<file path="src/rtl/clk_switch_monitor.sv">
// Health monitor for a switched clock: oversamples mon_clk with clk, measures high/low
// phase widths and period, and flags short phases (glitches) and missing edges (stall).
module clk_switch_monitor #(
    parameter int W         = 8,
    parameter int MIN_PULSE = 2,
    parameter int TIMEOUT   = 64
) (
    input  logic         clk,
    input  logic         rst,
    input  logic         mon_clk,
    input  logic         clr,
    output logic [W-1:0] high_w,
    output logic [W-1:0] low_w,
    output logic [W:0]   period,
    output logic         meas_vld,
    output logic         glitch,
    output logic         glitch_seen,
    output logic [7:0]   glitch_cnt,
    output logic         stall
);

    typedef enum logic [2:0] {
        ST_IDLE = 3'd0,
        ST_WAIT = 3'd1,
        ST_HI1  = 3'd2,
        ST_LO   = 3'd3,
        ST_HI   = 3'd4
    } state_t;

    localparam logic [W-1:0] CNT_ZERO  = {W{1'b0}};
    localparam logic [W-1:0] CNT_ONE   = {{(W-1){1'b0}}, 1'b1};
    localparam logic [W-1:0] CNT_MAX   = {W{1'b1}};
    localparam logic [W-1:0] TIMEOUT_C = W'(TIMEOUT);
    localparam logic [W-1:0] MIN_C     = W'(MIN_PULSE);

    state_t       state_r;
    state_t       state_nxt_s;
    logic         s1_r;
    logic         s2_r;
    logic         s3_r;
    logic [W-1:0] cnt_r;
    logic         rise_s;
    logic         fall_s;
    logic         edge_s;
    logic         cap_high_s;
    logic         cap_low_s;
    logic         short_evt_s;
    logic         set_stall_s;

    // Three-flop synchroniser; s1 is the metastability stage, s2/s3 form the edge detector
    always_ff @(posedge clk or posedge rst) begin
        if (rst) begin
            s1_r <= 1'b0;
            s2_r <= 1'b0;
            s3_r <= 1'b0;
        end else if (clr) begin
            s1_r <= 1'b0;
            s2_r <= 1'b0;
            s3_r <= 1'b0;
        end else begin
            s1_r <= mon_clk;
            s2_r <= s1_r;
            s3_r <= s2_r;
        end
    end

    assign rise_s = s2_r & ~s3_r;
    assign fall_s = ~s2_r & s3_r;
    assign edge_s = rise_s | fall_s;

    // Phase-width counter: cycles since the last detected edge, saturating
    always_ff @(posedge clk or posedge rst) begin
        if (rst) begin
            cnt_r <= CNT_ZERO;
        end else if (clr) begin
            cnt_r <= CNT_ZERO;
        end else if (edge_s) begin
            cnt_r <= CNT_ONE;
        end else if (cnt_r != CNT_MAX) begin
            cnt_r <= cnt_r + CNT_ONE;
        end else begin
            cnt_r <= cnt_r;
        end
    end

    // FSM state register
    always_ff @(posedge clk or posedge rst) begin
        if (rst) begin
            state_r <= ST_IDLE;
        end else if (clr) begin
            state_r <= ST_IDLE;
        end else begin
            state_r <= state_nxt_s;
        end
    end

    // Next state and capture strobes; a timeout drops back to IDLE so the next phase is partial
    always_comb begin
        state_nxt_s = state_r;
        cap_high_s  = 1'b0;
        cap_low_s   = 1'b0;
        set_stall_s = 1'b0;
        if ((cnt_r == TIMEOUT_C) && !edge_s) begin
            set_stall_s = 1'b1;
            state_nxt_s = ST_IDLE;
        end else begin
            case (state_r)
                ST_IDLE: begin
                    if (rise_s) begin
                        state_nxt_s = ST_HI1;
                    end else if (fall_s) begin
                        state_nxt_s = ST_WAIT;
                    end else begin
                        state_nxt_s = ST_IDLE;
                    end
                end
                ST_WAIT: begin
                    if (rise_s) begin
                        state_nxt_s = ST_HI1;
                    end else begin
                        state_nxt_s = ST_WAIT;
                    end
                end
                ST_HI1, ST_HI: begin
                    if (fall_s) begin
                        cap_high_s  = 1'b1;
                        state_nxt_s = ST_LO;
                    end else begin
                        state_nxt_s = state_r;
                    end
                end
                ST_LO: begin
                    if (rise_s) begin
                        cap_low_s   = 1'b1;
                        state_nxt_s = ST_HI;
                    end else begin
                        state_nxt_s = ST_LO;
                    end
                end
                default: begin
                    state_nxt_s = ST_IDLE;
                end
            endcase
        end
        short_evt_s = (cap_high_s | cap_low_s) & (cnt_r < MIN_C);
    end

    // Registered measurement, glitch and stall outputs
    always_ff @(posedge clk or posedge rst) begin
        if (rst) begin
            high_w      <= CNT_ZERO;
            low_w       <= CNT_ZERO;
            period      <= {1'b0, CNT_ZERO};
            meas_vld    <= 1'b0;
            glitch      <= 1'b0;
            glitch_seen <= 1'b0;
            glitch_cnt  <= 8'd0;
            stall       <= 1'b0;
        end else if (clr) begin
            high_w      <= CNT_ZERO;
            low_w       <= CNT_ZERO;
            period      <= {1'b0, CNT_ZERO};
            meas_vld    <= 1'b0;
            glitch      <= 1'b0;
            glitch_seen <= 1'b0;
            glitch_cnt  <= 8'd0;
            stall       <= 1'b0;
        end else begin
            meas_vld <= cap_low_s;
            glitch   <= short_evt_s;
            if (cap_high_s) begin
                high_w <= cnt_r;
            end
            if (cap_low_s) begin
                low_w  <= cnt_r;
                period <= {1'b0, high_w} + {1'b0, cnt_r};
            end
            if (short_evt_s) begin
                glitch_seen <= 1'b1;
                if (glitch_cnt != 8'hFF) begin
                    glitch_cnt <= glitch_cnt + 8'd1;
                end
            end
            // an edge always wins over the timeout, so stall can never set and clear together
            if (edge_s) begin
                stall <= 1'b0;
            end else if (set_stall_s) begin
                stall <= 1'b1;
            end
        end
    end

endmodule

</file>
<file path="config.mk">
export PLATFORM = ihp-sg13g2
export DESIGN_NAME = clk_switch_monitor
export DESIGN_NICKNAME = d
export VERILOG_FILES = /design/src/rtl/clk_switch_monitor.sv
export SDC_FILE = /design/constraint.sdc
export NUM_CORES = 1
export LEC_CHECK = 0
export ABC_AREA = 1
export ABC_CLOCK_PERIOD_IN_PS = 3740
export BUFFER_PORTS_ARGS = -buffer_cell sg13g2_buf_4
export CAP_MARGIN = 20
export CORE_MARGIN = 25
export CORE_UTILIZATION = 45
export DETAILED_ROUTE_END_ITERATION = 8
export GPL_TIMING_DRIVEN = 0
export HOLD_SLACK_MARGIN = 0.08
export PLACE_DENSITY = 0.67
export REMOVE_ABC_BUFFERS = 1
export SYNTH_ARGS = -nofsm -noshare
export SYNTH_HDL_FRONTEND = slang
export SYNTH_SLANG_ARGS = --single-unit
</file>
<file path="constraint.sdc">
create_clock -name clk -period 3.74 [get_ports clk]
set_input_delay 0.374 -clock clk [delete_from_list [all_inputs] [get_ports clk]]
set_output_delay 0.374 -clock clk [all_outputs]
set_load 0.005 [all_outputs]
</file>
==> metrics.md, run 1 <==
| Metric | Value |
|---|---|
| CTS tree | done |
| Max Slew Vio Count | 0 |
| Post-synthesis xor/xnor area fraction | 0.00652 |
| Power Total | 989 µW |
| VDD IR max | 0.00257 V |
| Main synth FF type | dfrbpq_1 |
| # clock sinks | 51 |
| GR Util All Layers | 0.0526 |
| CP startpoint kind | flop |
| Total leakage power | 277 nW |
| Core ar. | 9340 µm² |
| Die ar. | 22,300 µm² |
| Worst setup startpoint | s2_r |
| Cts repair resizes | 0 |
| Clock Skew | 0.00396 ns |
| Fin crit period | 1.63 ns |
| Critical Path AT | 1.73 ns |
| Hold_sp | s1_r |
| Count of different cell masters after synthesis | 24 |
| Vias per inst | 5.57 |
| Post-Synthesis Cells | 296 |
| Clk buf depth | 2 |
| Largest net degree at the start of global routing | 9 |
| Total congestion overflow | 0 |
| Largest stage delay, worst path | 0.26 ns |
| Vias | 2,029 |
| Slew of the pin with the lowest slew margin | 0.328 ns |
| Power density over cell area | 187 nW/µm² |
| I/O pin count | 41 |
| Setup Fix Bufs, Post-CTS | 0 |
| WL/cell | 22.2 µm |
| Req. time, crit path | 3.84 ns |
| Final Setup Violations | 0 |
| Hpwl dp | 6.35 mm |
| Setup TNS | 0 ns |
| Status | complete, no violations |
| CTS Hold Bufs | 0 |
| Simple-gate portion of the synthesized area | 0.254 |
| Clock Root Buffer | buf_4 |
| Max FO, Critical Path | 8 |
| Die Width | 149 µm |
| Initial DRC count | 148 |
| Drt pass-1 iters | 4 |
| Critical Path End Type | flop |
| Complex-gate fraction of the synthesized area | 0.111 |
| Mapped cell area | 4450 µm² |
| Worst flop-to-flop path startpoint | s2_r |
| Seq/Total Area, Yosys | 0.561 |
| Worst-skew pair later-pin latency | 0.23 ns |
| Hold WC Path Type | reg -> reg |
| Max-fanout violation count | 0 |
| Number of global-route vias before repair | 2,085 |
| Final count of hold timing violations | 0 |
| Max Cap Violations | 0 |
| Clock transition at the registers of the reported paths | 0.05 ns |
| First-pass GRT wire length | 12.8 mm |
| Unrepaired setup endpoints after global routing | false |
| Share of cells above drive strength 1 | 0.176 |
| Fin nets | 365 |
| Initial antenna violation count | 0 |
| # DRC | 0 |
| Fillers | 540 |
| Largest family of logic cells by synthesized area | simple AND/OR/NAND/NOR gates |
| IO buf count | 40 |
| Final Cycle Share | 0.436 |
| CP Cell Sequence | inv_1 > nor2_1 > nand2_1 > nor2_1 > buf_1 > inv_1 > buf_1 > o21ai_1 |
| Die Height | 149 µm |
| Synth Area per Inst | 15.0 µm² |
| Mux share of post-synthesis cell area | 0 |
| Crit-path slowest cell | nor2_1 |
| Yosys Warn Count | 1 |
| Area Growth Syn to Fin | 18.8% |
| WL final | 8.08 mm |
| Rel. slew slack | 0.869 |
| Antenna cells | 0 |
| H-Tree Depth | 3 |
| Hold slack | 0.267 ns |
| Initial Utilization | 0.477 |
| Gpl congestion | 0.494 |
| Peak Freq | 0.613 GHz |
| CTS Buf Count | 9 |
| #FFs+latches synth | 51 |
| Residual antenna-violating net count after detailed routing | 0 |
| FP Rows | 25 |
| CP Class | reg -> reg |
| Number of well taps | 0 |
## metrics by stage
step,util,setup slack [ns],instance area (µm²),instances
final,0.566,2.11,5290,364
after global routing,0.566,1.85,5290,364
after CTS,0.566,2.06,5290,364
after detailed placement,0.549,1.99,5130,350
after global placement,0.536,1.85,5010,333
after floorplan,-,2.27,4430,293
## cell usage in the layout (no fill, tap or decap), types with 3 or more instances in the layout
cell type  count
nor2_2         3
buf_4         49
nand3_1       18
nor2_1        19
buf_1         17
nor3_1         8
dfrbpq_1      51
nand4_1        3
inv_1         50
o21ai_1       31
inv_2          4
a21oi_1       15
nand2_2        5
a21o_1         3
nor2b_1        8
nand2_1       69
## cell usage after synthesis, types with 3 or more instances
library cell | count | share of area
nor2_1 | 19 | 0.031
nand2_2 | 5 | 0.012
nand2_1 | 69 | 0.11
nor2_2 | 3 | 0.0073
o21ai_1 | 31 | 0.063
nand4_1 | 3 | 0.0073
dfrbpq_1 | 51 | 0.56
a21oi_1 | 15 | 0.031
nor3_1 | 8 | 0.016
nand3_1 | 18 | 0.037
nor2b_1 | 8 | 0.016
inv_2 | 4 | 0.0065
a21o_1 | 3 | 0.0086
inv_1 | 45 | 0.055
## per-layer routing
layer   GRT usage  routed length (µm)  vias up
Metal3     0.0881                3640       20
Metal4    0.00146                 119        0
Metal5          0                   0        -
Metal2      0.125                4320      889
Metal1          -                   -     1120
## worst max-delay path, delay by kind of cell, from the launching register on
kind / cells / cell delay (ns)
AO/OA/AOI/OAI: 1 / 0.11
buffers and inverters: 4 / 0.60
flip-flops: 1 / 0.19
AND/OR/NAND/NOR: 3 / 0.59
## logic make-up after synthesis
logic type,Yosys count
buffers and inverters,52
AOI/OAI and AO/OA,52
xor gates and xnor gates,2
and+or+nand+nor,139
DFF,51
## state kept, by name (all words and copies together), names as in the netlist
register	cells
s2_r	1
period	9
state_r	3
glitch_seen	1
s1_r	1
glitch	1
s3_r	1
cnt_r	8
high_w	8
meas_vld	1
glitch_cnt	8
stall	1
low_w	8
## layout make-up
class,count,area (µm²),area share
clock buffer,9,131,0.0247
clock inverter,5,27.2,0.00514
inverter,49,274,0.0518
multi-input combinational,193,1660,0.313
sequential,51,2500,0.472
timing repair buffer,57,704,0.133
## power breakdown
part / switching [mW] / internal, mW
logic: 0.0246 / 0.0112
registers: 0.00342 / 0.741
clock network: 0.116 / 0.0927
## final timing paths
check                            end  slack, ns  cells after the start
min reg2reg                     s2_r       0.27                      1
max in group asynchronous  high_w[4]       2.95                      4
min                             s2_r       0.27                      1
max                         low_w[2]       2.11                      8
min in group asynchronous   cnt_r[7]       0.64                      4
max reg2reg                 low_w[2]       2.11                      8
Power figures use the tool's default switching activity.
==> run 2: changes to the inputs <==
Settings changed: ABC_AREA 1 to 0, ABC_CLOCK_PERIOD_IN_PS 3740 to 1410, PLACE_DENSITY 0.67 to 0.69.
Clock period 3.74 ns to 1.41 ns, I/O delays scaled along.
==> run 2 against run 1 <==
  * Via count increased by 12%
  * Worst setup slack got worse by 2.1 ns
  * Flip-flop and latch count unchanged
  * Count of clock-buffer cells in the layout unchanged
  * Cell count increased by 4.4%
  * Maximum frequency increased by 18%
  * Register-to-register slack got worse by 2.1 ns
  * Sequential share of layout area decreased by 4.3 points
  * Clock skew about the same
  * Critical path depth increased by 2
  * Cell area increased by 11%
  * First-iteration DRC count decreased by 26%
==> metrics.md, run 2 <==
| Metric | Value |
|---|---|
| Count of different cell masters after synthesis | 29 |
| Area Growth Syn to Fin | 21.6% |
| Final Cycle Share | 0.979 |
| Fin nets | 381 |
| Die ar. | 23,500 µm² |
| FP Rows | 26 |
| H-Tree Depth | 3 |
| Fin crit period | 1.38 ns |
| Complex-gate fraction of the synthesized area | 0.0950 |
| Largest family of logic cells by synthesized area | simple AND/OR/NAND/NOR gates |
| WL/cell | 24.8 µm |
| Die Height | 153 µm |
| Clock Root Buffer | buf_4 |
| Max FO, Critical Path | 8 |
| Crit-path slowest cell | dfrbpq_2 |
| Vias | 2,279 |
| Core ar. | 10,100 µm² |
| GR Util All Layers | 0.0550 |
| Gpl congestion | 0.499 |
| # DRC | 0 |
| Mux share of post-synthesis cell area | 0.00377 |
| Slew of the pin with the lowest slew margin | 0.284 ns |
| CP Class | reg -> reg |
| Hpwl dp | 7.06 mm |
| Metal4 wire len | 281 µm |
| Number of well taps | 0 |
| Seq/Total Area, Yosys | 0.519 |
| Area leader, netlist | dfrbpq_1 |
| Most frequent cells in the layout | buf_4 (51), dfrbpq_1 (44), nand2_1 (42), buf_1 (38), a21oi_1 (37) |
| Critical Path AT | 1.51 ns |
| CP top delay family | simple AND/OR/NAND/NOR gates |
| Mapped cell area | 4810 µm² |
| Total leakage power | 292 nW |
| Synth Area per Inst | 16.3 µm² |
| Die Width | 153 µm |
| Finished Layout Cells | 380 |
| Count leader, synth | dfrbpq_1 |
| Drt pass-1 iters | 4 |
| Share of cells above drive strength 1 | 0.200 |
| IO buf count | 40 |
| Buf+Inv Stages, Crit Path | 3 |
| Synth area leaders | dfrbpq_1 (52%), a21oi_1 (7.0%), nand2_1 (6.5%), nor2_1 (4.8%), xnor2_1 (3.9%) |
| CTS tree | done |
| Metal2 WL | 5.05 mm |
| Setup TNS | 0 ns |
| Rel. slew slack | 0.887 |
| Initial DRC count | 109 |
| Power Total | 2.70 mW |
| Critical Path End Type | flop |
| # clock sinks | 51 |
| Worst-skew pair later-pin latency | 0.24 ns |
| WL final | 9.41 mm |
| Main synth FF type | dfrbpq_1 |
| Clk buf depth | 2 |
| Power density over cell area | 461 nW/µm² |
| Peak Freq | 0.724 GHz |
| Total congestion overflow | 0 |
| Vias per inst | 6.00 |
| Hold WC Path Type | in -> reg |
| CP Cell Sequence | buf_8 > nor4_2 > and3_1 > o21ai_1 > buf_1 > buf_2 > or2_1 > nor3_2 > xnor2_1 > nor2_1 |
| Clock Skew | 0.00368 ns |
| Unrepaired setup endpoints after global routing | true |
| Top cell type's share of synthesized area | 0.519 |
| Status | complete, no violations |
| Synth top cells by count | dfrbpq_1 (51), nand2_1 (43), a21oi_1 (37), nor2_1 (32) |
| Largest stage delay, worst path | 0.20 ns |
| Initial antenna violation count | 0 |
| I/O pin count | 41 |
| Max Cap Violations | 0 |
| Clock transition at the registers of the reported paths | 0.05 ns |
| Antenna cells | 0 |
| Simple-gate portion of the synthesized area | 0.256 |
| CTS Buf Count | 9 |
| Routed length on Metal3 | 4.07 mm |
| Final count of hold timing violations | 0 |
| Post-route cell area | 5850 µm² |
| Yosys Warn Count | 1 |
| Largest register FFs | 9 |
| Initial Utilization | 0.477 |
| Post-synthesis xor/xnor area fraction | 0.0784 |
| Post-Synthesis Cells | 295 |
| VDD IR max | 0.00704 V |
| Largest net degree at the start of global routing | 9 |
| Final Setup Violations | 0 |
| Req. time, crit path | 1.54 ns |
| #FFs+latches synth | 51 |
| First-pass GRT wire length | 14.7 mm |
| Area after DPL | 5460 µm² |
| CP startpoint kind | flop |
| Number of global-route vias before repair | 2,290 |
| Top reg by flops | period |
| Max Slew Vio Count | 0 |
| Residual antenna-violating net count after detailed routing | 0 |
| Commonest non-fill, non-tap cell in the layout | buf_4 |
| Max-fanout violation count | 0 |
| Inst Count DP | 352 |
[run 2: changes by cell type after synthesis, sizes merged, moves of 13 or more]
cell,change
xnor2,+13
inv,-39
nand2,-31
buf,+13
a21oi,+21
o21ai,-22
[run 2: cell families after synthesis]
kind of cell | Yosys count
DFF | 51
xor gates and xnor gates | 26
muxes | 1
AOI/OAI and AO/OA | 49
and+or+nand+nor | 142
buffers and inverters | 26
[run 2: worst paths after layout]
| check | from | depth (start not counted) | endpoint | slack (ns) |
|---|---|---|---|---|
| setup / recovery | cnt_r[2] | 10 | glitch_cnt[2] | 0.03 |
| hold / removal | clr | 3 | period[4] | 0.14 |
| setup reg to reg | cnt_r[2] | 10 | glitch_cnt[2] | 0.03 |
| hold reg to reg | s1_r | 1 | s2_r | 0.27 |
| max in group asynchronous | rst | 5 | low_w[0] | 0.64 |
| min in group asynchronous | rst | 4 | period[6] | 0.43 |
[run 2: layout make-up]
type / count / area [µm²]
fillers: 569 / 4240
multi-input cells: 218 / 2130
repair buffers: 87 / 1000
inverters: 10 / 54.4
clock buffers: 9 / 131
clock inverters: 5 / 27.2
flip-flops and latches: 51 / 2510
[run 2: metal layers]
| layer | up-vias | global-route usage | part of all wire |
|---|---|---|---|
| Metal5 | - | 0 | 0 |
| Metal4 | 0 | 0.00115 | 0.030 |
| Metal3 | 42 | 0.0835 | 0.43 |
| Metal2 | 1050 | 0.142 | 0.54 |
| Metal1 | 1187 | - | - |
[run 2: what timing repair did]
item	CTS	global route
pin swaps	5	10
hold endpoints to repair	1	0
setup endpoints to repair	8	11
resized for setup	13	17
setup buffers	5	9
hold buffers	1	0
[run 2: through the flow]
step | hold WS (ns) | setup WS [ns] | util
finish | 0.142 | 0.0290 | 0.580
global route | 0.140 | -0.0694 | 0.580
CTS | 0.149 | 0.000500 | 0.567
detailed placement | 0.254 | -0.183 | 0.541
global placement | 0.250 | -0.292 | 0.517
floorplan | 0.194 | -0.0359 | -
[run 2: worst reg2reg max path, stage delays in order, from the launching register on]
cell,delay [ns]
dfrbpq_2,0.20
buf_8,0.08
nor4_2,0.17
and3_1,0.16
o21ai_1,0.10
buf_1,0.09
buf_2,0.09
or2_1,0.15
nor3_2,0.09
xnor2_1,0.10
nor2_1,0.04
[run 2: power by group]
part | internal (mW) | switching (mW) | total [mW]
Combinational | 0.0591 | 0.0753 | 0.134
Clock | 0.246 | 0.331 | 0.577
Sequential | 1.97 | 0.0136 | 1.98
Total | 2.28 | 0.420 | 2.70
==> run 3: changes to the inputs <==
Settings changed: ABC_AREA 0 to 1, PLACE_DENSITY 0.69 to 0.7.
==> run 3 against run 2 <==
  * Die area down 5.1%
  * Highest routed layer unchanged
  * Count of clock-buffer cells in the layout unchanged
  * Routed wire length shrank 9.8%
==> metrics.md, run 3 (synthesis results as in run 1) <==
| Metric | Value |
|---|---|
| Drt pass-1 iters | 4 |
| Initial Utilization | 0.477 |
| Residual antenna-violating net count after detailed routing | 0 |
| WL final | 8.49 mm |
| Rel. slew slack | 0.856 |
| Die ar. | 22,300 µm² |
| Final setup margin | 0.0932 ns |
| Final count of hold timing violations | 0 |
| Largest stage delay, worst path | 0.23 ns |
| Commonest non-fill, non-tap cell in the layout | nand2_1 |
| CTS tree | done |
| Total leakage power | 272 nW |
| Most Frequent Cell on Critical Path | nand2_1 |
| Hold_sp | clr |
| Inst Count DP | 350 |
| Unrepaired setup endpoints after global routing | true |
| FF-to-FF setup slack | 0.09 ns |
| IO buf count | 40 |
| FP Rows | 25 |
| Die Width | 149 µm |
| Most frequent cells in the layout | nand2_1 (66), buf_4 (50), inv_1 (49), dfrbpq_1 (45), o21ai_1 (31) |
| Critical Path End Type | flop |
| I/O pin count | 41 |
| Vias per inst | 5.52 |
| Core ar. | 9340 µm² |
| Worst flop-to-flop path startpoint | cnt_r[1] |
| CP Cell Sequence | nor2_1 > o21ai_1 > nand2_1 > nand2_1 > nand2_2 > nand3_1 > nand3_1 > nand2_1 > nand2_1 > nand2_1 > nand3_1 > nand2_1 |
| Max Slew Vio Count | 0 |
| Power density over cell area | 484 nW/µm² |
| Max Cap Violations | 0 |
| Crit-path slowest cell | dfrbpq_2 |
| Fin nets | 379 |
| CP top delay family | simple AND/OR/NAND/NOR gates |
| Hold depth | 3 |
| Largest net degree at the start of global routing | 9 |
| Buf+Inv Stages, Crit Path | 0 |
| Hold WC Path Type | in -> reg |
| Max FO, Critical Path | 6 |
| Antenna cells | 0 |
| WL/cell | 22.4 µm |
| Initial antenna violation count | 0 |
| Clock Root Buffer | buf_4 |
| Largest register FFs | 9 |
| # DRC | 0 |
| CP Class | reg -> reg |
| Hpwl dp | 6.59 mm |
| Final Cycle Share | 0.934 |
| Worst slack, placed | -0.237 ns |
| Clock Skew | 0.00513 ns |
| Number of well taps | 0 |
| Number of global-route vias before repair | 2,155 |
| Fillers | 522 |
| Worst Hold End | glitch_cnt[0] |
| Share of cells above drive strength 1 | 0.206 |
| Area Growth Syn to Fin | 22.2% |
| # clock sinks | 51 |
| VDD IR max | 0.00575 V |
| Peak Freq | 0.759 GHz |
| Critical Path AT | 1.43 ns |
| Status | complete, no violations |
| Fin crit period | 1.32 ns |
| Clock transition at the registers of the reported paths | 0.05 ns |
| Max-fanout violation count | 0 |
| GR Util All Layers | 0.0532 |
| Clk buf depth | 2 |
| CTS Buf Count | 9 |
| Total congestion overflow | 0 |
| Top reg by flops | period |
| Die Height | 149 µm |
| First-pass GRT wire length | 13.3 mm |
| H-Tree Depth | 3 |
| CP startpoint kind | flop |
| Slew of the pin with the lowest slew margin | 0.360 ns |
| Worst-skew pair later-pin latency | 0.23 ns |
| Initial DRC count | 149 |
| Power Total | 2.63 mW |
| Vias | 2,087 |
| Gpl congestion | 0.497 |
| Req. time, crit path | 1.52 ns |
| Finished Layout Cells | 378 |
| Final Setup Violations | 0 |
| Worst Reg-to-Reg Cells | 12 |
| Reg-to-reg endpoint | period[8] |
-- run 3: changes by cell type in the layout (fill, tap and decap cells not counted), moves of 6 or more --
cell      delta
nand3_1     +10
nand2b_1    -10
xor2_1      -11
a21oi_1     -22
nand2_1     +24
buf_1       -10
inv_1       +34
o21ai_1     +22
or2_1        -6
xnor2_1     -13
nor2_1      -14
nand2_2      +7
-- run 3: worst max path at each step --
stage | startpoint | endpoint | slack [ns] | cells past startpoint
final | cnt_r[1] | period[8] | 0.09 | 12
after CTS | state_r[0] | low_w[4] | 0.02 | 8
after floorplan | rst | cnt_r[0] | 0.17 | 1
after detailed placement | s2_r | low_w[4] | -0.24 | 8
after global placement | rst | period[1] | -0.23 | 2
after global routing | cnt_r[1] | period[8] | -0.04 | 12
-- run 3: layer usage --
metal	GRT usage	up-vias	wire length (µm)
Metal1	-	1147	-
Metal5	0	-	0
Metal3	0.0875	23	3890
Metal4	0	0	126
Metal2	0.130	917	4470
-- run 3: tightest hold or removal path, delay by kind of cell --
kind	cells	cell delay [ns]
simple gates	1	0.06
buf+inv	2	0.18
-- run 3: per-stage QoR --
stage          TNS, ns  cell area (µm²)  hold WS, ns   util
2_1_floorplan        0             4430        0.194      -
3_3_place_gp    -12.75             5010        0.250  0.536
3_5_place_dp     -1.84             5130        0.257  0.549
4_1_cts              0             5320        0.173  0.569
5_1_grt        -0.0670             5440        0.177  0.582
6_report             0             5440        0.183  0.582
-- run 3: layout make-up --
| class | count | area [µm²] | area share |
|---|---|---|---|
| clock inverter | 5 | 27.2 | 0.00500 |
| multi-input combinational | 193 | 1670 | 0.308 |
| timing repair buffer | 71 | 824 | 0.151 |
| clock buffer | 9 | 131 | 0.0240 |
| sequential | 51 | 2510 | 0.461 |
| inverter | 49 | 276 | 0.0507 |
-- run 3: report_power, final --
part           internal, mW  switching, mW
registers              1.97        0.00925
logic                0.0343         0.0692
clock network         0.246          0.306
-- run 3: timing repair --
| action | CTS | global route |
|---|---|---|
| resized for setup | 4 | 11 |
| endpoints found under the hold margin | 1 | 0 |
| setup buffers | 0 | 13 |
| hold buffers | 1 | 0 |
| setup endpoints to repair | 11 | 19 |
| pin swaps | 1 | 6 |
